File: src/rtl/instruction_fetch_stage.sv
// Instruction-fetch stage and IF/ID pipeline register.
// Holds the PC, presents it as the fetch address and chooses the next PC
// (sequential, jump from ID, or taken branch from EX). The fetched word is
// captured with a valid bit and split into the fields the decoder needs.
//
// Flow control: this stage has no valid/ready handshake. The downstream
// hazard unit holds it with 'stall'. While stall is high, pc and the IF/ID
// register keep their values. A taken branch overrides stall because the
// branch is the oldest instruction in flight. A jump is honoured only when
// the ID slot holds a real instruction (id_valid=1).
module instruction_fetch_stage #(
  parameter logic [31:0] PC_RESET = 32'h0000_0000
) (
  input  logic        clk,
  input  logic        reset_n,
  output logic [31:0] imem_addr,
  input  logic [31:0] imem_data,
  input  logic        stall,
  input  logic        jump,
  input  logic        branch_taken,
  input  logic [31:0] branch_target,
  output logic        flush_idex,
  output logic [31:0] id_instr,
  output logic [31:0] id_pc_plus4,
  output logic        id_valid,
  output logic [5:0]  op_code,
  output logic [4:0]  rs,
  output logic [4:0]  rt,
  output logic [4:0]  rd,
  output logic [4:0]  shamt,
  output logic [5:0]  funct,
  output logic [31:0] imm_sext
);

  logic [31:0] pc;
  logic [31:0] pc_plus4;
  logic [31:0] jump_target;
  logic        jump_go;

  assign imem_addr   = pc;
  assign pc_plus4    = pc + 32'd4;
  assign jump_target = {id_pc_plus4[31:28], id_instr[25:0], 2'b00};
  assign jump_go     = jump & id_valid;
  assign flush_idex  = branch_taken;

  // Field outputs are pure slices of the registered instruction, so
  // imem_data never reaches an output combinationally.
  assign op_code  = id_instr[31:26];
  assign rs       = id_instr[25:21];
  assign rt       = id_instr[20:16];
  assign rd       = id_instr[15:11];
  assign shamt    = id_instr[10:6];
  assign funct    = id_instr[5:0];
  assign imm_sext = {{16{id_instr[15]}}, id_instr[15:0]};

  // PC and IF/ID register update: branch > stall > jump > sequential fetch.
  always_ff @(posedge clk or negedge reset_n) begin
    if (!reset_n) begin
      pc          <= PC_RESET;
      id_instr    <= 32'h0000_0000;
      id_pc_plus4 <= 32'h0000_0000;
      id_valid    <= 1'b0;
    end else if (branch_taken) begin
      // Word alignment is forced on the redirect target.
      pc          <= branch_target & ~32'h0000_0003;
      id_instr    <= 32'h0000_0000;
      id_pc_plus4 <= 32'h0000_0000;
      id_valid    <= 1'b0;
    end else if (stall) begin
      pc          <= pc;
      id_instr    <= id_instr;
      id_pc_plus4 <= id_pc_plus4;
      id_valid    <= id_valid;
    end else if (jump_go) begin
      // The word fetched this cycle is on the wrong path and is dropped.
      pc          <= jump_target;
      id_instr    <= 32'h0000_0000;
      id_pc_plus4 <= 32'h0000_0000;
      id_valid    <= 1'b0;
    end else begin
      pc          <= pc_plus4;
      id_instr    <= imem_data;
      id_pc_plus4 <= pc_plus4;
      id_valid    <= 1'b1;
    end
  end

endmodule

File: config.mk
export PLATFORM = ihp-sg13g2
export DESIGN_NAME = instruction_fetch_stage
export DESIGN_NICKNAME = d
export VERILOG_FILES = /design/src/rtl/instruction_fetch_stage.sv
export SDC_FILE = /design/constraint.sdc
export NUM_CORES = 1
export LEC_CHECK = 0
export BUFFER_PORTS_ARGS = -buffer_cell sg13g2_buf_2
export CAP_MARGIN = 10
export CORE_MARGIN = 25
export CORE_UTILIZATION = 45
export CTS_BUF_LIST = sg13g2_buf_4
export DETAILED_ROUTE_END_ITERATION = 8
export GPL_ROUTABILITY_DRIVEN = 0
export HOLD_SLACK_MARGIN = 0.05
export MAX_ROUTING_LAYER = Metal4
export PLACE_DENSITY_LB_ADDON = 0.25
export SYNTH_ARGS = -nofsm -noshare
export SYNTH_HDL_FRONTEND = slang
export SYNTH_SLANG_ARGS = --single-unit
export TNS_END_PERCENT = 1
File: constraint.sdc
create_clock -name clk -period 2.13 [get_ports clk]
set_input_delay 0 -clock clk [delete_from_list [all_inputs] [get_ports clk]]
set_output_delay 0 -clock clk [all_outputs]
set_load 0.01 [all_outputs]
==> results of run 1 <==
## metrics by stage
step	setup WS (ps)	util (%)
4_1_cts	483	59.0
5_1_grt	348	59.0
3_5_place_dp	505	53.2
2_1_floorplan	833	-
3_3_place_gp	556	53.2
6_report	475	59.0
## worst register-to-register path, delay by kind of cell, from the launching register on
kind,cells,stage delay (ps)
buffers and inverters,2,320
DFF,1,280
and+or+nand+nor,5,950
## placed cells by master, fill, tap and decap left out
cell type	instances
buf_2	229
dfrbpq_1	93
buf_1	85
nand3_1	80
o21ai_1	78
dlygate4sd3_1	62
inv_1	46
nand2_1	37
a21oi_1	34
nor2_1	26
nor3_1	25
a22oi_1	23
a21o_1	21
nor2b_1	20
nand4_1	17
buf_4	17
xnor2_1	8
or4_1	7
and2_1	7
a221oi_1	7
nand2b_1	6
xor2_1	6
and3_1	5
nor4_2	4
tielo	4
nor4_1	3
mux2_1	3
or3_1	2
and4_1	2
nor2_2	1
or2_1	1
## per-layer routing
layer   track usage, %  up-vias
Metal1               -     2929
Metal2            24.5     2672
Metal3            15.4      182
Metal4           0.203        0
Metal5               -        -
## logic make-up (layout without fill, tap and decap cells)
kind of cell           count (synthesis)  in the layout
AND/OR/NAND/NOR                      243            243
flip-flops                            93             93
AO/OA/AOI/OAI                        163            163
multiplexers                           3              3
buffers and inverters                174            439
other                                  1              4
XOR/XNOR                              14             14
## final cells by class
cell class | instances | area [um2] | share of cell area, %
clock buffers | 17 | 247 | 1.91
flip-flops and latches | 93 | 4560 | 35.2
repair buffers | 376 | 3710 | 28.7
tie cells | 4 | 29.0 | 0.224
multi-input cells | 423 | 4150 | 32.1
inverters | 43 | 234 | 1.81
clock inverters | 3 | 16.3 | 0.126
## power breakdown
group / internal (mW) / switching, mW
registers: 2.57 / 0.126
clock network: 0.296 / 0.387
logic: 0.374 / 0.427
total: 3.24 / 0.940
## synthesized netlist by cell type (17+ instances only)
cell,instances
buf_1,115
nand2_1,37
a21oi_1,34
a21o_1,21
inv_1,43
a22oi_1,23
nor3_1,25
nand4_1,17
o21ai_1,78
nor2b_1,20
dfrbpq_1,93
nor2_1,26
nand3_1,80
## registers in the layout, indices dropped and copies added, names as in the netlist
register and count:
id_valid 1, imem_addr 30, id_pc_plus4 30, id_instr 32
## final timing paths
kind	slack [ps]	to	startpoint
worst max-delay path	470	imem_addr[21]$_DFFE_PN0P_	imem_addr[6]$_DFFE_PN0P_
worst min-delay path	70	imem_addr[24]$_DFFE_PN0P_	branch_target[24]
worst max register to register	470	imem_addr[21]$_DFFE_PN0P_	imem_addr[6]$_DFFE_PN0P_
worst min register to register	290	id_pc_plus4[12]$_DFFE_PN0P_	id_pc_plus4[12]$_DFFE_PN0P_
max in group asynchronous	1150	imem_addr[23]$_DFFE_PN0P_	reset_n
min in group asynchronous	320	id_pc_plus4[6]$_DFFE_PN0P_	reset_n
==> flow_summary.toml, run 1 <==
[run_status]
outcome = "complete, but fails checks"
violations = "max-fanout violations"

[synthesis]
synth_top_area_share_pct = 45.5
ys_seq_area_share_pct = 45.5
synth-simple-area-share_pct = 22.5
synth_xor_area_share_pct = 2.03
syn_area_per_cell_um2 = 14.5
synth_comb_area_leader = "simple AND/OR/NAND/NOR gates"
synth_flop_cell = "dfrbpq_1"
synth-compound-area-share_pct = 16.3
yosysTopAreaCell = "dfrbpq_1"
synth_seq_cells = 93
syn_inst = 691
ys_warn_count = 1
muxShareOfSynthArea_pct = 0.543
syn_area_um2 = 10000
synthTopCellsByArea = "dfrbpq_1, buf_1, nand3_1"
synth_cell_types = 32

[detailed_routing]
drc_errors = 0
drt-total-wl_um = 29200
drt_iter0_markers = 451
drt-metal2-wl_um = 15200
avgRoutedWirePerCell_um = 30.4
highest_layer = "Metal4"
ant_nets = 0
metal4WireLength_um = 1020
dr.pass1.iters = 4
route.metal3.wl_um = 12900
vias_per_cell = 6.03
vias = 5783

[placement]
io_buffer_count = 224
place_area_um2 = 11700
dpl.hpwl_um = 23100
dp_cells = 877

[global_route]
grt_pass1_wl_um = 43100
overflow = 0
grt_max_degree = 17
grt_usage_pct = 13.5
grt_pass1_vias = 5905
grt_antenna_before_repair = 0

[sta]
fin_hold_ws_ps = 71.4
max_freq_mhz = 604
maxSlewHeadroom_pct = 86.4
slew_violations = 0
fin_skew_ps = 7.82
rsz0062_at_grt = "no"
fin_tns_setup_ps = 0
fanout_violations = 1
period_minus_slack_ps = 1660
min_period_over_period_pct = 77.7
finalSetupViolCount = 0
timing.final.hold_violations = 0
worst_pin_slew_ps = 342

[cts]
cts_tree = "done"
path_clk_slew_ps = 50
clock-sinks = 93
cts_resized = 0
cts_made_buffers = 17
clockBufferDepth = 2
cts-root-buf = "buf_4"
cts-htree-levels = 4
cts_setup_buffers = 0
clk_latency_ps = 300
ctsHoldBuffers = 62

[setup_path]
reg2reg_depth = 7
crit_chain = "nand3_1 > nor4_2 > buf_1 > buf_1 > nand4_1 > or4_1 > nand3_1"
cp_max_fo = 8
slowest_delay_ps = 280
crit_arrival_ps = 1840
crit_buf_inv = 2
start_kind = "register"
crit_cells = 7
cp_slowest_cell = "dfrbpq_1"
path_delay_family = "simple AND/OR/NAND/NOR gates"
required_ps = 2310
cp-end-kind = "register"
critical_path_class = "reg -> reg"

[power_and_ir_drop]
power_mw = 4.18
power_leakage_nw = 646
peakVddDrop_mv = 14.1
power.density_nw_per_um2 = 323

[cells_and_area]
instances_no_fill = 959
nNetsFinal = 1027
drive_above_1_share_pct = 26.2
syn2layout_area_growth_pct = 29.0
post-route-cell-area_um2 = 12900
antenna_cells = 0
nFillCells = 1196

[min_path]
min-delay-path-class = "in -> reg"
holdPathStages = 5

[floorplan]
taps = 0
die_w_um = 199
design.die.area_um2 = 39700
coreArea_um2 = 21900
die_y_um = 199
start_util_pct = 45.7
ios = 231
row_count = 39

[flow_run]
drv_cap = 0
(Power assumes the default switching activity.)
==> inputs of run 2 (changes only) <==
--- a/config.mk
+++ b/config.mk
@@ -5,6 +5,7 @@
 export SDC_FILE = /design/constraint.sdc
 export NUM_CORES = 1
 export LEC_CHECK = 0
+export ABC_AREA = 1
 export BUFFER_PORTS_ARGS = -buffer_cell sg13g2_buf_2
 export CAP_MARGIN = 10
 export CORE_MARGIN = 25
==> constraint.sdc (replaced) <==
create_clock -name clk -period 1.5 [get_ports clk]
set_input_delay 0 -clock clk [delete_from_list [all_inputs] [get_ports clk]]
set_output_delay 0 -clock clk [all_outputs]
set_load 0.01 [all_outputs]
==> run 2 against run 1 <==
  * The flow finishes with violations (max-fanout violations, negative setup slack)
  * Synthesized cell count is 18% lower
  * Area after synthesis decreased by 17%
  * Sequential cell count stayed put
  * Fmax decreased by 22%
  * Core utilization rose by 6.8 points
  * Worst setup slack got worse by 1100 ps
  * Largest power group unchanged
  * Total power grew 36%
  * First-iteration DRC count down 45%
==> flow_summary.toml, run 2 <==
[run_status]
outcome = "complete, but fails checks"
violations = "max-fanout violations, negative setup slack"

[sta]
maxSlewHeadroom_pct = 90.6
fin_tns_setup_ps = -11750
worst_pin_slew_ps = 235
finalSetupViolCount = 33
setup_ws_ps = -623
fin_hold_ws_ps = 97.4
fin_skew_ps = 6.84
min_period_over_period_pct = 142
period_minus_slack_ps = 2120
fanout_violations = 1
rsz0062_at_grt = "yes"
max_freq_mhz = 471
slew_violations = 0
timing.final.hold_violations = 0

[placement]
place_area_um2 = 10400
dpl.hpwl_um = 20500
dp_cells = 794
preCtsSetupSlack_ps = -588
io_buffer_count = 224

[synthesis]
synth_top_area_share_pct = 54.8
ys_warn_count = 1
synthTopCellsByArea = "dfrbpq_1, buf_1, a21oi_1"
syn_area_um2 = 8320
ys_top_cells_by_count = "inv_1, buf_1, dfrbpq_1"
synth_seq_cells = 93
synth_cell_types = 23
yosysTopAreaCell = "dfrbpq_1"
ys_seq_area_share_pct = 54.8
synth_flop_cell = "dfrbpq_1"
syn_inst = 568
syn_area_per_cell_um2 = 14.7
synth.most_common_cell = "inv_1"

[power_and_ir_drop]
peakVddDrop_mv = 7.97
power_mw = 5.70
power.density_nw_per_um2 = 484
power_leakage_nw = 469

[global_route]
globalRoutemetal2Util_pct = 25.8
grtUsagemetal4_pct = 0.328
metal3_usage_pct = 15.2
grt_busiest_layer = "Metal2"
grt_max_degree = 17
grt_antenna_before_repair = 0
grt_pass1_wl_um = 37800
grt_pass1_vias = 5024
grt_usage_pct = 13.9
overflow = 0

[cts]
cts_made_buffers = 17
clock-sinks = 93
path_clk_slew_ps = 50
clk_latency_ps = 290
cts_tree = "done"
cts-root-buf = "buf_4"
cts-htree-levels = 4
clockBufferDepth = 2

[setup_path]
critical_path_class = "reg -> reg"
regToRegSetupSlack_ps = -620
crit_arrival_ps = 2290
crit_path_end = "imem_addr[29]$_DFFE_PN0P_"
cp-end-kind = "register"
start_kind = "register"
cp_max_fo = 4
r2r-start = "imem_addr[3]$_DFFE_PN0P_"
startpoint = "imem_addr[3]$_DFFE_PN0P_"
required_ps = 1670
rr_endpoint = "imem_addr[29]$_DFFE_PN0P_"
reg2reg_depth = 18

[flow_run]
drv_cap = 0

[detailed_routing]
drt-total-wl_um = 26000
drc_errors = 0
dr.pass1.iters = 4
vias = 4842
drt_iter0_markers = 250
ant_nets = 0
vias_per_cell = 5.50
avgRoutedWirePerCell_um = 29.6

[floorplan]
ios = 231
taps = 0
die_w_um = 186
design.die.area_um2 = 34600
row_count = 35
start_util_pct = 46.5
die_y_um = 186
coreArea_um2 = 17900

[min_path]
holdPathStages = 4
min-delay-path-class = "in -> reg"

[cells_and_area]
syn2layout_area_growth_pct = 41.5
finalCoreUtilization_pct = 65.8
final_cell_mix = "buf_2, inv_1, dfrbpq_1"
final_common_cell = "buf_2"
largest_register_ffs = 32
instances_no_fill = 880
antenna_cells = 0
nNetsFinal = 948
post-route-cell-area_um2 = 11800
largest_register = "id_instr"
drive_above_1_share_pct = 30.6
-- run 2: worst min path at each step --
stage | start | slack [ps] | endpoint
3_3_place_gp | imem_data[26] | 160 | id_instr[26]$_DFFE_PN0P_
3_5_place_dp | imem_data[12] | 170 | id_instr[12]$_DFFE_PN0P_
2_1_floorplan | branch_taken | 70 | flush_idex
6_report | branch_taken | 100 | id_instr[21]$_DFFE_PN0P_
4_1_cts | branch_taken | 100 | id_instr[21]$_DFFE_PN0P_
5_1_grt | branch_taken | 130 | id_instr[21]$_DFFE_PN0P_
-- run 2: timing repair --
action | in CTS | in global routing
hold buffers | 66 | 0
setup buffers | 0 | 0
gates resized for setup | 7 | 8
endpoints found under the hold margin | 68 | 0
pin swaps | 0 | 1
setup endpoints to repair | 33 | 37
-- run 2: area by class of cell --
cell class | count | area [um2]
flip-flops and latches | 93 | 4560
multi-input cells | 278 | 2560
fillers | 904 | 6130
repair buffers | 383 | 3800
clock buffers | 17 | 247
inverters | 102 | 561
clock inverters | 3 | 16.3
tie cells | 4 | 29.0
-- run 2: routing by layer --
metal | share of wire (%) | wire length, um
Metal5 | 0 | 0
Metal4 | 4.2 | 1080
Metal3 | 43 | 11100
Metal2 | 53 | 13800
-- run 2: report_power, final --
| part | internal, mW | switching [mW] | total (mW) |
|---|---|---|---|
| logic | 0.463 | 0.541 | 1.00 |
| registers | 3.62 | 0.118 | 3.74 |
| clock network | 0.420 | 0.531 | 0.951 |
| total | 4.51 | 1.19 | 5.70 |
-- run 2: worst max-delay path, stage by stage (launching register included) --
cell      delay [ps]
dfrbpq_1         200
nand2_2           60
nor3_2            80
nand4_1          110
buf_4            110
nor3_2            80
nand4_1          170
nor3_2           110
nand4_1          160
nor3_2           110
nand4_1          110
buf_4            110
nor3_2           120
nand3_1          150
nand2b_1          70
nand3_1          110
nand2_1           70
nand2_1           50
nand2_1           40
-- run 2: cell families after synthesis --
family | after synthesis | share of synthesized area [%]
buffers and inverters | 196 | 14.9
and+or+nand+nor | 123 | 12.0
AOI/OAI and AO/OA | 153 | 17.9
other | 1 | 0.0872
DFF | 93 | 54.8
muxes | 1 | 0.218
xor gates and xnor gates | 1 | 0.174
==> inputs of run 3 (changes only) <==
--- a/config.mk
+++ b/config.mk
@@ -16,6 +16,7 @@
 export HOLD_SLACK_MARGIN = 0.05
 export MAX_ROUTING_LAYER = Metal4
 export PLACE_DENSITY_LB_ADDON = 0.25
+export REMOVE_ABC_BUFFERS = 1
 export SYNTH_ARGS = -nofsm -noshare
 export SYNTH_HDL_FRONTEND = slang
 export SYNTH_SLANG_ARGS = --single-unit
==> run 3 against run 2 <==
  * The flow still finishes with violations (max-fanout violations, negative setup slack)
  * Cell area fell by 0.20%
  * Fmax rose by 0.54%
  * Final cell count fell by 0.11%
  * Core utilization fell by 0.13 points
  * Routed wire length fell by 3.8%
  * Critical endpoint is now imem_addr[27]$_DFFE_PN0P_
  * Largest cell class unchanged
==> flow_summary.toml, run 3 (synthesized netlist as in run 2, its figures left out) <==
[cts]
cts-htree-levels = 4
cts_made_buffers = 17
clockBufferDepth = 2
cts_tree = "done"
cts-root-buf = "buf_4"
clk_latency_ps = 290
clock-sinks = 93
path_clk_slew_ps = 50

[detailed_routing]
metal4WireLength_um = 664
ant_nets = 0
vias_per_cell = 5.50
avgRoutedWirePerCell_um = 28.5
drt-metal2-wl_um = 13800
drc_errors = 0
highest_layer = "Metal4"
drt-total-wl_um = 25000
drt_iter0_markers = 309
vias = 4834
route.metal3.wl_um = 10600
dr.pass1.iters = 4

[run_status]
violations = "max-fanout violations, negative setup slack"
outcome = "complete, but fails checks"

[cells_and_area]
post-route-cell-area_um2 = 11800
largest_register = "id_instr"
nFillCells = 929
drive_above_1_share_pct = 30.9
instances_no_fill = 879
antenna_cells = 0
final_cell_mix = "buf_2, inv_1, dfrbpq_1"
largest_register_ffs = 32
nNetsFinal = 947
finalCoreUtilization_pct = 65.6
final_common_cell = "buf_2"
syn2layout_area_growth_pct = 41.2

[global_route]
overflow = 0
grt_usage_pct = 13.2
grt_max_degree = 17
grt_antenna_before_repair = 0
grt_pass1_wl_um = 36500
grt_pass1_vias = 4933

[setup_path]
regToRegSetupSlack_ps = -610
cp_max_fo = 3
required_ps = 1660
cp_slowest_cell = "dfrbpq_2"
reg2reg_depth = 16
rr_endpoint = "imem_addr[27]$_DFFE_PN0P_"
crit_arrival_ps = 2270
crit_path_frequent_cell = "nor3_2"
cp-end-kind = "register"
crit_chain = "inv_2 > nor3_2 > nand4_1 > nor3_2 > nand4_1 > nor3_2 > nand4_1 > nor3_2 > nand4_1 > buf_2 > nor3_2 > buf_2 > nand2_1 > a21oi_1 > a21oi_1 > a21oi_1"
r2r-start = "imem_addr[5]$_DFFE_PN0P_"
critical_path_class = "reg -> reg"
slowest_delay_ps = 200
crit_buf_inv = 3
path_delay_family = "simple AND/OR/NAND/NOR gates"
start_kind = "register"

[min_path]
hp-start = "jump"
min-delay-path-class = "in -> reg"
holdPathEnd = "id_pc_plus4[29]$_DFFE_PN0P_"
holdPathStages = 6

[sta]
max_freq_mhz = 474
setup_ws_ps = -611
timing.final.hold_violations = 0
worst_pin_slew_ps = 495
slew_violations = 0
rsz0062_at_grt = "yes"
maxSlewHeadroom_pct = 80.2
fanout_violations = 1
fin_skew_ps = 6.45
finalSetupViolCount = 31
period_minus_slack_ps = 2110
min_period_over_period_pct = 141
fin_tns_setup_ps = -11930

[placement]
preCtsSetupSlack_ps = -656
place_area_um2 = 10400
dp_cells = 793
dpl.hpwl_um = 19500
io_buffer_count = 224

[floorplan]
coreArea_um2 = 17900
start_util_pct = 46.5
die_y_um = 186
ios = 231
row_count = 35
die_w_um = 186
taps = 0
design.die.area_um2 = 34600

[power_and_ir_drop]
power.density_nw_per_um2 = 485
power_leakage_nw = 466
peakVddDrop_mv = 11.4

[flow_run]
drv_cap = 0
-- run 3: cell count changes in the layout (fill, tap and decap cells not counted), sizes merged --
cell         previous run  this run
dlygate4sd3            66        65
-- run 3: cell type report --
cell class,count,area (um2),share of cell area [%]
clock buffers,17,247,2.10
clock inverters,3,16.3,0.139
inverters,102,561,4.77
multi-input cells,278,2550,21.7
flip-flops and latches,93,4560,38.8
tie cells,4,29.0,0.247
repair buffers,382,3790,32.3
-- run 3: worst max-delay path by stage --
| stage | to | slack, ps | depth (start not counted) | startpoint |
|---|---|---|---|---|
| finish | imem_addr[27]$_DFFE_PN0P_ | -610 | 16 | imem_addr[5]$_DFFE_PN0P_ |
| global route | imem_addr[29]$_DFFE_PN0P_ | -860 | 17 | imem_addr[2]$_DFFE_PN0P_ |
| CTS | imem_addr[27]$_DFFE_PN0P_ | -610 | 16 | imem_addr[2]$_DFFE_PN0P_ |
| detailed placement | imem_addr[27]$_DFFE_PN0P_ | -660 | 15 | imem_addr[2]$_DFFE_PN0P_ |
| global placement | imem_addr[31]$_DFFE_PN0P_ | -550 | 16 | imem_addr[2]$_DFFE_PN0P_ |
| floorplan | id_pc_plus4[2]$_DFFE_PN0P_ | -1570 | 4 | stall |
-- run 3: timing repair --
action | CTS | global route
hold buffers | 65 | 0
endpoints found under the hold margin | 67 | 0
setup buffers | 1 | 0
setup endpoints to repair | 32 | 65
resized for setup | 7 | 6
pin swaps | 0 | 4
-- run 3: report_power, final --
part,total [mW],internal [mW],switching [mW]
Clock,0.966,0.420,0.546
Combinational,0.997,0.463,0.534
Sequential,3.74,3.62,0.114
Total,5.70,4.51,1.19
-- run 3: tightest hold or removal path: cells and delay by family --
kind | cells | cell delay [ps]
buf+inv | 2 | 100
simple gates | 3 | 210
compound gates | 1 | 60
-- run 3: metal layers --
layer,vias to the layer above,global-route usage [%]
Metal5,-,-
Metal1,2471,-
Metal3,120,14.4
Metal2,2243,25.0
Metal4,0,0
-- run 3: metrics by stage --
stage               total power, mW  hold slack [ps]
floorplan                      4.11                0
global placement               4.64              163
detailed placement             4.66              170
CTS                            5.73             94.3
global route                   5.92              135
finish                         5.70              111
